--- config.mk ---
export PLATFORM = ihp-sg13g2
export DESIGN_NAME = capture_readout_sequencer
export DESIGN_NICKNAME = d
export VERILOG_FILES = /design/src/rtl/capture_readout_sequencer_pkg.sv /design/src/rtl/capture_readout_sequencer_tx_byte_reg.sv /design/src/rtl/capture_readout_sequencer.sv
export SDC_FILE = /design/constraint.sdc
export NUM_CORES = 1
export LEC_CHECK = 0
export ABC_AREA = 1
export BUFFER_PORTS_ARGS = -buffer_cell sg13g2_buf_4
export CORE_ASPECT_RATIO = 0.75
export CORE_UTILIZATION = 45
export CTS_BUF_LIST = sg13g2_buf_8
export DETAILED_ROUTE_END_ITERATION = 12
export GPL_TIMING_DRIVEN = 0
export MAX_ROUTING_LAYER = Metal4
export PLACE_DENSITY = 0.75
export RECOVER_POWER = 25
export SKIP_CTS_REPAIR_TIMING = 1
export SYNTH_ARGS = -nofsm -noshare
export SYNTH_HDL_FRONTEND = slang
export SYNTH_SLANG_ARGS = --single-unit
--- constraint.sdc ---
create_clock -name clk -period 1.4 [get_ports clk]
set_input_delay 0.14 -clock clk [delete_from_list [all_inputs] [get_ports clk]]
set_output_delay 0.14 -clock clk [all_outputs]
set_load 0.01 [all_outputs]
--- src/rtl/capture_readout_sequencer_pkg.sv ---
// Shared definitions for the capture/readout sequencer: one-hot state encoding
// and record framing constants.
package capture_readout_sequencer_pkg;

   typedef enum logic [9:0] {
      IDLE      = 10'b00_0000_0001,
      TRIG      = 10'b00_0000_0010,
      HOLDOFF   = 10'b00_0000_0100,
      WAIT_DATA = 10'b00_0000_1000,
      FETCH     = 10'b00_0001_0000,
      LATCH     = 10'b00_0010_0000,
      SEND_HDR  = 10'b00_0100_0000,
      SEND_HI   = 10'b00_1000_0000,
      SEND_LO   = 10'b01_0000_0000,
      SEND_CSUM = 10'b10_0000_0000
   } seqState_t;

   localparam int          WORDS_PER_RECORD_DEF = 128;
   localparam int          HOLDOFF_CYC_DEF      = 16;
   localparam logic [23:0] TIMEOUT_CYC_DEF      = 24'd5000000;
   localparam logic [7:0]  HEADER_BYTE_DEF      = 8'hA5;

   // FIFO dout must arrive within this many cycles of entering LATCH.
   localparam logic [23:0] LATCH_WAIT_CYC       = 24'd4;

endpackage

--- src/rtl/capture_readout_sequencer_tx_byte_reg.sv ---
// Valid/ready holding register for the UART byte stream, with the running XOR
// checksum of the data bytes accepted so far.
module tx_byte_reg
   import capture_readout_sequencer_pkg::*;
(
   input  logic       clk,
   input  logic       rst_n,
   input  logic       load,
   input  logic       loadCsum,
   input  logic [7:0] loadData,
   input  logic       csumEn,
   input  logic       csumClr,
   input  logic       drop,
   input  logic       txReady,
   output logic [7:0] txData,
   output logic       txValid
);

   logic [7:0] csum;
   logic [7:0] csumNext;
   logic       accept;

   assign accept = txValid & txReady;

   // The byte being accepted this cycle is already folded in, so the checksum
   // can be loaded back-to-back with the last data byte.
   assign csumNext = (accept && csumEn) ? (csum ^ txData) : csum;

   always_ff @(posedge clk or negedge rst_n) begin
      if (!rst_n) begin
         txValid <= 1'b0;
         txData  <= '0;
      end else if (drop) begin
         txValid <= 1'b0;
      end else if (load) begin
         txValid <= 1'b1;
         txData  <= loadCsum ? csumNext : loadData;
      end else if (accept) begin
         txValid <= 1'b0;
      end
   end

   always_ff @(posedge clk or negedge rst_n) begin
      if (!rst_n) begin
         csum <= '0;
      end else if (csumClr) begin
         csum <= '0;
      end else begin
         csum <= csumNext;
      end
   end

endmodule

--- src/rtl/capture_readout_sequencer.sv ---
// Sequences one acquisition record: arm, N capture strobes, then drains the
// transfer FIFO as a framed byte stream (header, data bytes, XOR checksum).
//
// state     | meaning
// IDLE      | waiting for armCmd
// TRIG      | waiting for auto/external trigger, timeout running
// HOLDOFF   | dead time after a strobe
// WAIT_DATA | readout granted, waiting for first FIFO word
// FETCH     | issue FIFO read once a word is available
// LATCH     | wait for FIFO dout valid, underflow guard running
// SEND_HDR  | header byte on the TX port
// SEND_HI   | word[15:8] on the TX port
// SEND_LO   | word[7:0] on the TX port
// SEND_CSUM | checksum byte on the TX port
module capture_readout_sequencer
   import capture_readout_sequencer_pkg::*;
#(
   parameter int          WORDS_PER_RECORD = WORDS_PER_RECORD_DEF,
   parameter int          HOLDOFF_CYC      = HOLDOFF_CYC_DEF,
   parameter logic [23:0] TIMEOUT_CYC      = TIMEOUT_CYC_DEF,
   parameter logic [7:0]  HEADER_BYTE      = HEADER_BYTE_DEF
) (
   input  logic        clk,
   input  logic        rst_n,
   input  logic        armCmd,
   input  logic        abortCmd,
   input  logic [7:0]  numEventsCfg,
   input  logic        autoTrig,
   input  logic        extTrig,
   output logic        captureStrobe,
   output logic [7:0]  numEvents,
   output logic        readyToTransmit,
   input  logic        dataReadyToRead,
   output logic        dataRead,
   input  logic        dataValid,
   input  logic [15:0] dataIn,
   output logic [7:0]  txData,
   output logic        txValid,
   input  logic        txReady,
   output logic        busy,
   output logic        timeoutErr
);

   localparam logic [23:0] HOLDOFF_LOAD = 24'(HOLDOFF_CYC - 1);
   localparam logic [23:0] TIMEOUT_LOAD = TIMEOUT_CYC - 24'd1;
   localparam logic [23:0] LATCH_LOAD   = LATCH_WAIT_CYC - 24'd1;
   localparam logic [7:0]  LAST_WORD    = 8'(WORDS_PER_RECORD - 1);

   seqState_t   state;
   seqState_t   stateNext;

   logic        extTrigQ;
   logic        trigger;
   logic        accept;
   logic [7:0]  evtCnt;
   logic [7:0]  wordCnt;
   logic [23:0] timer;
   logic [15:0] wordReg;

   logic        armAccept;
   logic        evtInc;
   logic        wordInc;
   logic        wordCapture;
   logic        errSet;
   logic        strobeSet;
   logic        readSet;
   logic        timerLoad;
   logic [23:0] timerLoadVal;
   logic        txLoad;
   logic        txLoadCsum;
   logic [7:0]  txLoadData;
   logic        csumEn;
   logic        txDrop;

   assign trigger         = autoTrig | (extTrig & ~extTrigQ);
   assign accept          = txValid & txReady;
   assign busy            = (state != IDLE);
   assign readyToTransmit = state inside {WAIT_DATA, FETCH, LATCH, SEND_HDR,
                                          SEND_HI, SEND_LO, SEND_CSUM};

   always_ff @(posedge clk or negedge rst_n) begin
      if (!rst_n) begin
         state <= IDLE;
      end else begin
         state <= stateNext;
      end
   end

   always_comb begin
      stateNext    = state;
      armAccept    = 1'b0;
      evtInc       = 1'b0;
      wordInc      = 1'b0;
      wordCapture  = 1'b0;
      errSet       = 1'b0;
      strobeSet    = 1'b0;
      readSet      = 1'b0;
      timerLoad    = 1'b0;
      timerLoadVal = '0;
      txLoad       = 1'b0;
      txLoadCsum   = 1'b0;
      txLoadData   = '0;
      csumEn       = 1'b0;
      txDrop       = 1'b0;

      if (abortCmd) begin
         stateNext = IDLE;
         txDrop    = 1'b1;
      end else begin
         unique case (state)
            IDLE: begin
               if (armCmd) begin
                  armAccept    = 1'b1;
                  timerLoad    = 1'b1;
                  timerLoadVal = TIMEOUT_LOAD;
                  stateNext    = TRIG;
               end
            end
            TRIG: begin
               if (trigger) begin
                  strobeSet    = 1'b1;
                  evtInc       = 1'b1;
                  timerLoad    = 1'b1;
                  timerLoadVal = HOLDOFF_LOAD;
                  stateNext    = HOLDOFF;
               end else if (timer == '0) begin
                  errSet    = 1'b1;
                  stateNext = IDLE;
               end
            end
            HOLDOFF: begin
               if (timer == '0) begin
                  if (evtCnt == numEvents) begin
                     stateNext = WAIT_DATA;
                  end else begin
                     timerLoad    = 1'b1;
                     timerLoadVal = TIMEOUT_LOAD;
                     stateNext    = TRIG;
                  end
               end
            end
            WAIT_DATA: begin
               if (dataReadyToRead) begin
                  txLoad     = 1'b1;
                  txLoadData = HEADER_BYTE;
                  stateNext  = SEND_HDR;
               end
            end
            SEND_HDR: begin
               if (accept) begin
                  stateNext = FETCH;
               end
            end
            FETCH: begin
               if (dataReadyToRead) begin
                  readSet      = 1'b1;
                  timerLoad    = 1'b1;
                  timerLoadVal = LATCH_LOAD;
                  stateNext    = LATCH;
               end
            end
            LATCH: begin
               if (dataValid) begin
                  wordCapture = 1'b1;
                  txLoad      = 1'b1;
                  txLoadData  = dataIn[15:8];
                  stateNext   = SEND_HI;
               end else if (timer == '0) begin
                  errSet    = 1'b1;
                  stateNext = IDLE;
               end
            end
            SEND_HI: begin
               csumEn = 1'b1;
               if (accept) begin
                  txLoad     = 1'b1;
                  txLoadData = wordReg[7:0];
                  stateNext  = SEND_LO;
               end
            end
            SEND_LO: begin
               csumEn = 1'b1;
               if (accept) begin
                  wordInc = 1'b1;
                  if (wordCnt == LAST_WORD) begin
                     txLoad     = 1'b1;
                     txLoadCsum = 1'b1;
                     stateNext  = SEND_CSUM;
                  end else begin
                     stateNext = FETCH;
                  end
               end
            end
            SEND_CSUM: begin
               if (accept) begin
                  stateNext = IDLE;
               end
            end
            default: begin
               stateNext = IDLE;
            end
         endcase
      end
   end

   always_ff @(posedge clk or negedge rst_n) begin
      if (!rst_n) begin
         extTrigQ      <= 1'b0;
         captureStrobe <= 1'b0;
         dataRead      <= 1'b0;
         timer         <= '0;
      end else begin
         extTrigQ      <= extTrig;
         captureStrobe <= strobeSet;
         dataRead      <= readSet;
         if (timerLoad) begin
            timer <= timerLoadVal;
         end else if (timer != '0) begin
            timer <= timer - 24'd1;
         end
      end
   end

   // A zero event count still produces one strobe per record.
   always_ff @(posedge clk or negedge rst_n) begin
      if (!rst_n) begin
         numEvents  <= '0;
         evtCnt     <= '0;
         wordCnt    <= '0;
         wordReg    <= '0;
         timeoutErr <= 1'b0;
      end else begin
         if (armAccept) begin
            numEvents  <= (numEventsCfg == 8'd0) ? 8'd1 : numEventsCfg;
            evtCnt     <= '0;
            wordCnt    <= '0;
            timeoutErr <= 1'b0;
         end else begin
            if (evtInc) begin
               evtCnt <= evtCnt + 8'd1;
            end
            if (wordInc) begin
               wordCnt <= wordCnt + 8'd1;
            end
            if (errSet) begin
               timeoutErr <= 1'b1;
            end
         end
         if (wordCapture) begin
            wordReg <= dataIn;
         end
      end
   end

   tx_byte_reg uTxByteReg (
      .clk      (clk),
      .rst_n    (rst_n),
      .load     (txLoad),
      .loadCsum (txLoadCsum),
      .loadData (txLoadData),
      .csumEn   (csumEn),
      .csumClr  (armAccept),
      .drop     (txDrop),
      .txReady  (txReady),
      .txData   (txData),
      .txValid  (txValid)
   );

endmodule
== Yosys cells after proc, flatten, opt, wreduce, memory -nomap -nowiden ==
Index checks and enable logic that the tools add are counted.

* Register bits: 87
* Word-level logic and storage cells: 131
* Output and inout bits: 22

* $add $sub $neg: 3
* Bitwise gates (word level): 6
* Reduce and logical (&&, ||, !) cells: 13
* Muxes and demuxes: 75
* Eq/ne operators: 21

{| class="wikitable"
|+ Operators with widths
! cell !! count
|-
| $mux W10 || 13
|-
| $pmux W10 S10 || 1
|-
| $mux W8 || 12
|-
| $mux W23 || 4
|-
| $pmux W23 S4 || 1
|-
| $mux W24 || 2
|-
| $mux W1 || 35
|-
| $logic_not A24 Y1 || 1
|-
| $pmux W8 S3 || 1
|-
| $reduce_bool A24 Y1 || 1
|-
| $sub A24 B1 Y24 const B || 1
|-
| $add A8 B1 Y8 const B || 2
|-
| $ne A3 B2 Y1 const B || 4
|-
| $ne A3 B3 Y1 const B || 4
|-
| $eq A10 B1 Y1 const B || 1
|-
| $eq A10 B10 Y1 const B || 1
|-
| $eq A10 B2 Y1 const B || 1
|-
| $eq A10 B3 Y1 const B || 1
|-
| $eq A10 B4 Y1 const B || 1
|-
| $eq A10 B5 Y1 const B || 1
|-
| $eq A10 B6 Y1 const B || 1
|-
| $eq A10 B7 Y1 const B || 1
|-
| $eq A10 B8 Y1 const B || 1
|-
| $eq A10 B9 Y1 const B || 1
|-
| 19 further kinds || 26
|}

== Logic depth before layout (Yosys ltp) ==
Gate-level depths: netlist (run 1).

* Word-level depth: 8
* Depth in mapped cells: 14
* Mapped depth without buffers: 12

== Cells and area by module ==
From an unflattened synthesis (run 1), not the netlist that was laid out.

* Cells, all modules: 546
* Area, all modules: 8270.0 µm²

{| class="wikitable"
|+ By module, submodules not included
! module !! cells each !! times used !! area an instance (µm²)
|-
| capture_readout_sequencer || 431 || 1 || 6649.7
|-
| tx_byte_reg || 115 || 1 || 1620.3
|}

== Least setup slack after synthesis (run 1) ==
No wires, ideal clock.

* Kind: reg2reg
* From: register timer[1]
* To: register state[3]
* Arrival: 1.207 ns
* Slack: 0.075 ns
* Buffers on the path: 3
* Stages on the path, launching flop included: 13
* Required time: 1.282 ns
* Cell sequence: dfrbpq_1 -> nor3_2 -> nand3b_1 -> buf_2 -> nor2b_2 -> nand3_1 -> buf_4 -> nand2_2 -> nand3_1 -> buf_8 -> nor2_2 -> nand2_1 -> nand2_1

* Cells in the longest elaborated chain, start to end: 5

{| class="wikitable"
|+ Ends and longest elaborated chain
! element !! RTL line !! text
|-
| start, declared || capture_readout_sequencer.sv:57 || <nowiki>logic [23:0] timer;</nowiki>
|-
| start signal, assigned || capture_readout_sequencer.sv:217 || <nowiki>timer <= timerLoadVal;</nowiki>
|-
| start signal, assigned || capture_readout_sequencer.sv:219 || <nowiki>timer <= timer - 24'd1;</nowiki>
|-
| $logic_not A24 Y1 * || capture_readout_sequencer.sv:126, capture_readout_sequencer.sv:132, capture_readout_sequencer.sv:168 ||
|-
| $mux W10 || -- ||
|-
| $mux W10, on equally long branches || -- ||
|-
| $pmux W10 S10 || -- ||
|-
| $mux W10 || -- ||
|-
| end signal, assigned || capture_readout_sequencer.sv:85 || <nowiki>state <= stateNext;</nowiki>
|-
| end, declared || capture_readout_sequencer.sv:49 || <nowiki>seqState_t state;</nowiki>
|}

Mark *: on every way between the ends. The rest lies on a longest branch, timed or not.
A chain may end at the register's enable or synchronous reset.

== Worst setup path in the final report (run 1) ==
* From: register timer[2]
* To: register state[6]

Same word-level chain as after synthesis.

==> results of run 1 <==
==> power by group through the flow <==
stage          combinational, mW  clock (mW)  sequential [mW]
6_report                    1.64        1.56             4.09
3_5_place_dp                1.25           0             4.10
5_1_grt                     1.76        1.67             4.12
3_3_place_gp                1.18           0             4.08
4_1_cts                     1.26        1.57             4.07
2_1_floorplan              0.772           0             4.07
==> kinds of logic (layout without fill, tap and decap cells) <==
group	count (synthesis)	count (layout)
flip-flops	87	87
AND/OR/NAND/NOR	314	314
buffers and inverters	74	284
multiplexers	12	12
XOR/XNOR	16	16
AO/OA/AOI/OAI	57	57
==> registers in the layout, indices dropped and copies added, names as in the netlist, 8 cells and up <==
signal and cells:
timer 24, wordReg 8, state 10, evtCnt 8, uTxByteReg.txData 8, uTxByteReg.csum 8, numEvents 8, wordCnt 8
==> routing by layer <==
layer	GRT usage	up-vias	wire, um
Metal1	-	2330	-
Metal2	0.1836	2098	9552
Metal3	0.1345	206	8493
Metal4	0.0008870	0	1309
Metal5	-	-	0
==> final cells by class <==
| type | instances | area [um2] |
|---|---|---|
| clock buffer | 17 | 401.0 |
| sequential | 87 | 4284 |
| clock inverter | 9 | 48.99 |
| multi-input combinational | 399 | 3939 |
| inverter | 56 | 346.6 |
| buffer | 17 | 223.2 |
| fill | 938 | 7154 |
| timing repair buffer | 185 | 2108 |
==> worst max-delay path, delay by kind of cell, from the launching register on <==
kind | cells | cell delay [ns]
flip-flops | 1 | 0.19
buffers and inverters | 6 | 0.58
AND/OR/NAND/NOR | 9 | 0.69
==> Yosys cell counts (all sizes together) (2+ instances only) <==
cell type,count
dfrbpq,87
buf,18
nand4,10
a22oi,5
nor2b,14
mux2,12
a21oi,39
nor4,2
nand3,58
nand2,100
xnor2,15
a221oi,2
nand2b,19
nor3,28
inv,56
o21ai,10
nor2,65
nand3b,6
and3,9
==> how the worst max path moves through the flow <==
stage	start	end	slack (ns)	cells past startpoint
after detailed placement	state[0]$_DFFE_PN1P_	state[3]$_DFFE_PN0P_	-0.56	16
after CTS	state[0]$_DFFE_PN1P_	state[3]$_DFFE_PN0P_	-0.60	16
after global routing	timer[10]$_DFFE_PN0P_	state[6]$_DFFE_PN0P_	-0.30	15
after global placement	timer[1]$_DFFE_PN0P_	state[3]$_DFFE_PN0P_	-0.13	12
final	timer[2]$_DFFE_PN0P_	state[6]$_DFFE_PN0P_	-0.19	15
after floorplan	timer[1]$_DFFE_PN0P_	state[3]$_DFFE_PN0P_	0.08	12
==> through the flow <==
stage	setup TNS (ns)	util
2_1_floorplan	0	-
3_3_place_gp	-2.618	0.5000
3_5_place_dp	-22.38	0.5125
4_1_cts	-24.45	0.5368
5_1_grt	-11.07	0.6134
6_report	-4.632	0.6134
==> out/results.ini, run 1 <==
[outcome]
outcome = finished, violations left
violations_in_the_final_reports = max-fanout violations, negative setup slack

[cells_and_area]
areaGrowthSynthToFinish_pct = 33.82
antenna_cells_inserted = 0
finalInstanceArea_mm2 = 0.01135
final_common_cell = buf_1
most_used_cells_in_the_layout_excluding_fill_and_tap_cells = buf_1, dfrbpq_1, nand2_1
layout.nets = 796
layout-drive-gt1-share = 0.2649
final-instance-count-excl-fill = 770

[pwr]
power.density_mw_per_mm2 = 641.2
switching_share = 0.2245
power_switching_mw = 1.634
combinationalPowerShare = 0.225
leakage_nw = 534.9
irDropWorstVdd_v = 0.01348
cellInternalPower_mw = 5.644
p_total_mw = 7.278
power_share_of_the_sequential_group = 0.561
power.share.clock = 0.214

[critical_path]
cp_slowest_stage_delay_ns = 0.19
worst-endpoint-required_ns = 1.51
critical-path-slowest-cell = dfrbpq_2
critPathMostFrequentCell = nand2_2
worst-r2r-setup-slack_ns = -0.19
cp_cell_sequence = nor3_2 -> nand3b_1 -> buf_2 -> nor2b_2 -> nand3_1 -> buf_4 -> buf_16 -> nand2_2 -> nand3_1 -> buf_8 -> buf_16 -> nor2_2 -> buf_8 -> nand2_2 -> nand2_2
endpoint_kind = flop
worst_r2r_path_depth = 15
critical_path.reg2reg.startpoint = timer[2]$_DFFE_PN0P_
r2r_end = state[6]$_DFFE_PN0P_
worstSetupPathType = flop to flop
crit_path_start_kind = flop
worstPathArrival_ns = 1.70
critPathMaxFanout = 8

[min_path]
hold_path_end = wordReg[0]$_DFFE_PN0P_
hold_class = input pin to flop
origin_of_the_worst_min_delay_path = dataIn[0]
min_delay_path_depth = 3

[synthesis]
synthesis.area_per_instance_um2 = 15.15
synth_comb_area_leader = simple AND/OR/NAND/NOR gates
ys_ff_latch = 87
synthesized_instance_count = 560
synthesis.area_mm2 = 0.008482
syn_nets = 593
synth_xor_area_frac = 0.02738
synth-seq-area-share = 0.5025
synth_simple_gate_area_share = 0.3202
synth_warnings = 1
share_of_the_synthesized_area_in_compound_gates_ao_oa_aoi_oai = 0.06372
post_synth_main_area_contributors = dfrbpq_1, nand2_1, nand3_1
synth_largest_type_area_fraction = 0.5025
synthFlopType = dfrbpq_1
synth_cell_type_count = 32
post_synthesis_cell_type_with_the_largest_combined_area = dfrbpq_1
synth.mux.area_fraction = 0.02567

[drt]
routed-via-count = 4634
drt_first_pass_iters = 4
routed_via_density = 6.018
drt-wirelength-per-cell_um = 25.14
routed_wirelength_um = 19360
antenna_violating_nets_post_route = 0
remaining_drc_errors = 0
drt-initial-drc-count = 303

[grt]
grt_pass1_wl_um = 26880
grt_antenna_before_repair = 0
largest_net_degree_at_the_start_of_global_routing = 17
gr-total-overflow = 0
groute.usage.overall = 0.1086
grt_pass1_vias = 4235

[placement]
io_buffers = 53
detailed_place.area_mm2 = 0.009484
pre_cts_setup_slack_ns = -0.5636
gpl.final_weighted_congestion = 0.6589
post-place-cells = 645
place.detailed.hpwl_um = 13410

[sta]
max_freq_mhz = 630.1
setup_violations = 54
unrepaired_setup_endpoints_after_global_routing = yes
layout_worst_path_cycle_share = 1.134
drv_fanout = 1
final_period_minus_worst_setup_slack_ns = 1.587
hold_ws_ns = 0.09807
transition_at_the_pin_with_the_smallest_max_transition_slack_ns = 0.3197
max-slew-margin-rel = 0.8725
worst_clock_skew_ns = 0.004707
drv_slew = 0
number_of_hold_violations_in_the_final_report = 0
final.setup.worst_slack_ns = -0.1870

[clocking]
cts_buffers = 17
clock-root-buffer = buf_8
cts_tree = done
insertion_delay_ns = 0.23
max-clock-path-buffers = 2
clock_sink_count = 87
cts_max_level = 4
clock_slew_at_reported_path_ffs_ns = 0.03

[die]
die_h_um = 153.9
die_width_um = 193.5
core_area_mm2 = 0.01851
die_area_mm2 = 0.02979
initial_core_util = 0.4584
taps = 0
pin_count = 55
placement_rows = 31

[run]
drv_cap = 0

No activity file was read; power rests on OpenSTA's default activity.
==> run 2, diff against run 1 <==
Settings changed: SYNTH_HIERARCHICAL set to 1.
==> run 2 against run 1 <==
- the run still ends with max-fanout violations, negative setup slack unresolved
- sequential share of layout area fell by 0.26 points
- non-clock buffer count fell by 7
- critical path type unchanged
- setup slack got worse by 0.60 ns
- first-iteration DRC count fell by 3.0%
- global-route usage fell by 0.097 points
- count of clock-buffer cells in the layout did not move
- largest cell class unchanged
- clock skew rose by 0.00071 ns
- critical endpoint is now state[3]$_DFFE_PN0P_
- clock power rose by 3%
==> out/results.ini, run 2 <==
[sta]
unrepaired_setup_endpoints_after_global_routing = yes
worst_clock_skew_ns = 0.005421  ; +0.0007145 ns
setup_violations = 77  ; +43%
drv_slew = 0  ; unchanged
hold_ws_ns = 0.07723  ; -0.02084 ns
max_freq_mhz = 457.4  ; -27%
final.setup.worst_slack_ns = -0.7865  ; -0.5994 ns
drv_fanout = 1  ; unchanged
max-slew-margin-rel = 0.8666  ; -0.005863
number_of_hold_violations_in_the_final_report = 0  ; unchanged
transition_at_the_pin_with_the_smallest_max_transition_slack_ns = 0.3344  ; +0.01470 ns
layout_worst_path_cycle_share = 1.562  ; +0.4281
final_period_minus_worst_setup_slack_ns = 2.186  ; +0.5994 ns

[cells_and_area]
final_common_cell = buf_1
finalInstanceArea_mm2 = 0.01141  ; +0.56%
antenna_cells_inserted = 0  ; unchanged
layout-drive-gt1-share = 0.3049  ; +0.03993
finalCoreUtilization = 0.6452  ; +0.03184
most_used_cells_in_the_layout_excluding_fill_and_tap_cells = buf_1, inv_1, dfrbpq_1
layout.nets = 781  ; -1.9%
areaGrowthSynthToFinish_pct = 38.02
top_regs = timer x24, state x10
final-instance-count-excl-fill = 761  ; -1.2%
largest_register_ffs = 24  ; unchanged
top_register = timer

[die]
pin_count = 55  ; unchanged
die_width_um = 191.5  ; -1.0%
die_h_um = 152.4  ; -0.97%
placement_rows = 30  ; -3.2%
taps = 0  ; unchanged
initial_core_util = 0.4675  ; +0.009109
core_area_mm2 = 0.01769  ; -4.4%
die_area_mm2 = 0.02919  ; -2.0%

[drt]
remaining_drc_errors = 0  ; unchanged
antenna_violating_nets_post_route = 0  ; unchanged
drt-initial-drc-count = 294  ; -3.0%
metal4WireLength_um = 1035  ; -21%
routed_wirelength_um = 18900  ; -2.4%
drt_first_pass_iters = 5  ; +1
drt-wirelength-per-cell_um = 24.83  ; -1.2%
routed_via_density = 5.907  ; -1.9%
metal3_wirelength_um = 7848  ; -7.6%
metal2_routed_wirelength_after_detailed_routing_um = 10020  ; +4.8%
routed-via-count = 4495  ; -3.0%

[clocking]
cts_tree = done
cts_buffers = 17  ; unchanged
clock_sink_count = 87  ; unchanged
cts_max_level = 4  ; unchanged
clock_slew_at_reported_path_ffs_ns = 0.03  ; about the same
insertion_delay_ns = 0.23  ; about the same
max-clock-path-buffers = 2  ; unchanged
clock-root-buffer = buf_8

[pwr]
power.density_mw_per_mm2 = 626.9  ; -2.2%
irDropWorstVdd_v = 0.006527  ; -52%
leakage_nw = 482.2  ; -9.9%

[critical_path]
worstPathArrival_ns = 2.28  ; +0.58 ns
r2r_end = state[3]$_DFFE_PN0P_
endpoint_kind = flop
worst_r2r_path_depth = 16  ; +1
crit_path_start_kind = flop
worstSetupPathType = flop to flop
critPathMaxFanout = 7  ; -1
critical_path.reg2reg.startpoint = timer[1]$_DFFE_PN0P_
worst-r2r-setup-slack_ns = -0.79  ; -0.60 ns
worst-endpoint-required_ns = 1.49  ; -0.02 ns

[synthesis]
ys_ff_latch = 87  ; unchanged
synthFlopType = dfrbpq_1
synth_top_cells_by_count = dfrbpq_1, inv_1, nand2_1
synth_largest_type_area_fraction = 0.5154  ; +0.01289
post_synthesis_cell_type_with_the_largest_combined_area = dfrbpq_1
synthesis.area_per_instance_um2 = 15.15  ; about the same
synth_cell_type_count = 30  ; -6.3%
post_synth_main_area_contributors = dfrbpq_1, nand2_1, inv_1
synthesized_instance_count = 546  ; -2.5%
synthesis.area_mm2 = 0.008270  ; -2.5%
yosys.cell_count.top_type = dfrbpq_1
synth-seq-area-share = 0.5154  ; +0.01289
synth_warnings = 4  ; +3
syn_nets = 579  ; -2.4%

[placement]
post-place-cells = 632  ; -2.0%
place.detailed.hpwl_um = 12650  ; -5.7%
gpl.final_weighted_congestion = 0.6914  ; +4.9%
io_buffers = 54  ; +1.9%
detailed_place.area_mm2 = 0.009440  ; -0.46%

[grt]
grt_antenna_before_repair = 0  ; unchanged
groute.usage.overall = 0.1076  ; -0.0009651
grt_pass1_wl_um = 26450  ; -1.6%
grt_pass1_vias = 4255  ; +0.47%
largest_net_degree_at_the_start_of_global_routing = 17  ; unchanged
gr-total-overflow = 0  ; unchanged

[outcome]
outcome = finished, violations left
violations_in_the_final_reports = max-fanout violations, negative setup slack

[min_path]
origin_of_the_worst_min_delay_path = abortCmd
min_delay_path_depth = 2  ; -1
hold_class = input pin to flop
hold_path_end = uTxByteReg/txValid$_DFFE_PN0P_

[run]
drv_cap = 0  ; unchanged

## run 2: where the power goes
part | internal, mW | switching, mW | total (mW)
clock | 0.917 | 0.681 | 1.60
sequential | 3.88 | 0.182 | 4.06
combinational | 0.775 | 0.726 | 1.50
## run 2: kinds of logic after synthesis
kind of cell / Yosys count / synth area share
compound gates: 76 / 0.08775
xor+xnor: 20 / 0.03510
buf+inv: 101 / 0.07350
flops: 87 / 0.5154
mux: 14 / 0.03072
simple gates: 248 / 0.2576
## run 2: layout make-up
type,count,area [um2]
flip-flops and latches,87,4278
plain buffers,10,134.3
clock buffers,17,401.0
multi-input cells,358,3821
inverters,89,547.9
clock inverters,15,81.65
fillers,842,6276
repair buffers,185,2150
## run 2: how the worst max path moves through the flow
| stage | startpoint | endpoint | depth (start not counted) |
|---|---|---|---|
| 6_report | timer[1]$_DFFE_PN0P_ | state[3]$_DFFE_PN0P_ | 16 |
| 2_1_floorplan | timer[0]$_DFFE_PN0P_ | timer[23]$_DFFE_PN0P_ | 12 |
| 3_3_place_gp | timer[0]$_DFFE_PN0P_ | state[4]$_DFFE_PN0P_ | 13 |
| 5_1_grt | timer[1]$_DFFE_PN0P_ | state[3]$_DFFE_PN0P_ | 16 |
| 4_1_cts | timer[0]$_DFFE_PN0P_ | timer[23]$_DFFE_PN0P_ | 14 |
| 3_5_place_dp | timer[0]$_DFFE_PN0P_ | timer[13]$_DFFE_PN0P_ | 14 |
## run 2: stage by stage
step | total power, mW | TNS [ns] | setup slack, ns
after floorplan | 4.742 | -17.72 | -0.4841
after global placement | 5.155 | -40.80 | -0.8939
after detailed placement | 5.231 | -53.38 | -1.147
after CTS | 6.826 | -54.98 | -1.182
after global routing | 7.439 | -46.68 | -0.9341
final | 7.155 | -37.17 | -0.7865
## run 2: critical path: stages, from the launching register on
cell,delay [ns]
dfrbpq_2,0.19
nor2_2,0.08
nand4_1,0.11
buf_2,0.12
nor3_2,0.13
nand4_1,0.14
buf_2,0.11
nor3_2,0.16
nand3_1,0.19
nor3_2,0.17
buf_1,0.11
nand2_2,0.10
nand2_2,0.07
nand2_2,0.06
nor2_2,0.14
nand2_1,0.10
o21ai_1,0.06
## run 2: routing by layer
metal | vias to the layer above | part of all wire | GRT usage
Metal1 | 2289 | - | -
Metal2 | 2033 | 0.53 | 0.1887
Metal3 | 173 | 0.42 | 0.1282
Metal4 | 0 | 0.055 | 0.0003018
Metal5 | - | 0 | -
==> run 3, diff against run 2 <==
Clock period 1.4 ns to 2.11 ns, I/O delays scaled along.
==> run 3 against run 2 <==
- register-to-register slack better by 0.66 ns
- the run still ends with max-fanout violations, negative setup slack unresolved
- power is 36% lower
- sequential cell count stayed put
- count of clock-buffer cells in the layout stayed put
- first-iteration DRC count is 20% lower
- via count is 8.2% lower
- global-route usage is 0.31 points lower
- routed wire length is 10% lower
==> out/results.ini, run 3 (synthesis results as in run 2) <==
[cells_and_area]
area_of_the_multi_input_gates_mm2 = 0.003545  ; -7.2%
combined_flip_flop_and_latch_cell_area_mm2 = 0.004264  ; -0.34%
finalCoreUtilization = 0.5797  ; -0.06554
antenna_cells_inserted = 0  ; unchanged
final_common_cell = inv_1
layout.nets = 723  ; -7.4%
finalInstanceArea_mm2 = 0.01026  ; -10%
largest_register_ffs = 24  ; unchanged
most_used_cells_in_the_layout_excluding_fill_and_tap_cells = inv_1, dfrbpq_1, nand2_1
areaGrowthSynthToFinish_pct = 24.00
fillCellCount = 956  ; +14%
final-instance-count-excl-fill = 697  ; -8.4%
layout-drive-gt1-share = 0.1951  ; -0.1097
top_register = timer
top_regs = timer x24, state x10

[critical_path]
worstPathArrival_ns = 2.35  ; +0.07 ns
worst-endpoint-required_ns = 2.23  ; +0.74 ns
critPathMaxFanout = 5  ; -2
crit_path_start_kind = flop
worstSetupPathType = flop to flop
endpoint_kind = flop

[pwr]
combinationalPowerShare = 0.186  ; -0.024
leakage_nw = 523.6  ; +8.6%
p_total_mw = 4.550  ; -36%
power.density_mw_per_mm2 = 443.7  ; -29%
power_share_of_the_sequential_group = 0.589  ; +0.022
power_switching_mw = 0.9560  ; -40%
irDropWorstVdd_v = 0.006516  ; -0.16%
cellInternalPower_mw = 3.594  ; -35%
switching_share = 0.2101  ; -0.01185
power.share.clock = 0.225  ; +0.002

[grt]
groute.usage.overall = 0.1045  ; -0.003138
grt_pass1_wl_um = 25680  ; -2.9%
grt_antenna_before_repair = 0  ; unchanged
largest_net_degree_at_the_start_of_global_routing = 17  ; unchanged
grt_pass1_vias = 4143  ; -2.6%
gr-total-overflow = 0  ; unchanged

[placement]
place.detailed.hpwl_um = 12600  ; -0.44%
post-place-cells = 630  ; -0.32%
detailed_place.area_mm2 = 0.009272  ; -1.8%
gpl.final_weighted_congestion = 0.6776  ; -2.0%
io_buffers = 54  ; unchanged
pre_cts_setup_slack_ns = -0.5005  ; +0.6468 ns

[outcome]
violations_in_the_final_reports = max-fanout violations, negative setup slack
outcome = finished, violations left

[drt]
drt_first_pass_iters = 4  ; -1
routed_wirelength_um = 16990  ; -10%
antenna_violating_nets_post_route = 0  ; unchanged
routed_via_density = 5.920  ; +0.22%
remaining_drc_errors = 0  ; unchanged
metal4WireLength_um = 522  ; -50%
metal3_wirelength_um = 7869  ; +0.27%
drt-initial-drc-count = 236  ; -20%
routed-via-count = 4126  ; -8.2%
metal2_routed_wirelength_after_detailed_routing_um = 8595  ; -14%
drt-wirelength-per-cell_um = 24.37  ; -1.9%

[min_path]
hold_class = input pin to flop

[clocking]
cts_buffers = 17  ; unchanged
clock_sink_count = 87  ; unchanged
cts_max_level = 4  ; unchanged
max-clock-path-buffers = 2  ; unchanged
clock-root-buffer = buf_8
clock_slew_at_reported_path_ffs_ns = 0.03  ; about the same
cts_tree = done
insertion_delay_ns = 0.23  ; about the same

[sta]
max-slew-margin-rel = 0.8568  ; -0.009815
transition_at_the_pin_with_the_smallest_max_transition_slack_ns = 0.3590  ; +0.02461 ns
unrepaired_setup_endpoints_after_global_routing = yes
setup_total_negative_slack_ns = -2.493  ; +34.67 ns
number_of_hold_violations_in_the_final_report = 0  ; unchanged
max_freq_mhz = 447.2  ; -2.2%
layout_worst_path_cycle_share = 1.060  ; -0.5020
worst_clock_skew_ns = 0.005166  ; -0.0002550 ns
drv_slew = 0  ; unchanged
drv_fanout = 1  ; unchanged
final.setup.worst_slack_ns = -0.1260  ; +0.6604 ns
setup_violations = 30  ; -61%
final_period_minus_worst_setup_slack_ns = 2.236  ; +0.04956 ns
hold_ws_ns = 0.08634  ; +0.009108 ns

[die]
taps = 0  ; unchanged
die_width_um = 191.5  ; unchanged
placement_rows = 30  ; unchanged
pin_count = 55  ; unchanged
die_h_um = 152.4  ; unchanged
die_area_mm2 = 0.02919  ; unchanged
initial_core_util = 0.4675  ; unchanged
core_area_mm2 = 0.01769  ; unchanged

[run]
drv_cap = 0  ; unchanged

-- run 3: worst paths after layout --
check                      slack (ns)                      to              startpoint  cells past startpoint
setup / recovery                -0.13   timer[21]$_DFFE_PN0P_    timer[1]$_DFFE_PN0P_                     18
hold / removal                   0.09      extTrigQ$_DFF_PN0_                 extTrig                      1
setup reg to reg                -0.13   timer[21]$_DFFE_PN0P_    timer[1]$_DFFE_PN0P_                     18
hold reg to reg                  0.28  timeoutErr$_DFFE_PN0P_  timeoutErr$_DFFE_PN0P_                      2
max in group asynchronous        1.07    state[3]$_DFFE_PN0P_                   rst_n                      4
min in group asynchronous        0.46  wordCnt[7]$_DFFE_PN0P_                   rst_n                      2
-- run 3: cell type report --
type,count,share of cell area
Inverter,89,0.04812
Timing Repair Buffer,125,0.1350
Clock buffer,17,0.03910
Multi-Input combinational cell,358,0.3457
Sequential cell,87,0.4158
Clock inverter,9,0.004777
Buffer,12,0.01150
-- run 3: metal layers --
metal / vias up / GRT usage / share of wire
Metal1: 2152 / - / -
Metal2: 1894 / 0.1720 / 0.51
Metal3: 80 / 0.1336 / 0.46
Metal4: 0 / 0 / 0.031
Metal5: - / - / 0
-- run 3: power by group through the flow --
stage                     clock network [mW]  registers (mW)  logic [mW]
after floorplan                            0            2.69       0.440
after global placement                     0            2.70       0.694
after detailed placement                   0            2.70       0.734
after CTS                               1.04            2.68       0.740
after global routing                    1.11            2.70       0.929
final                                   1.02            2.68       0.844
-- run 3: critical path, stage by stage, from the launching register on --
cell and delay [ns]:
dfrbpq_1 0.19, nor2_2 0.09, nand4_1 0.09, buf_2 0.11, nor3_2 0.16, nand4_1 0.14
buf_2 0.12, nor3_2 0.15, nand3_1 0.12, buf_2 0.11, nor3_2 0.14, nand3_1 0.15
buf_4 0.12, buf_8 0.08, nand3_1 0.08, buf_1 0.11, inv_2 0.04, buf_1 0.07
and3_1 0.07
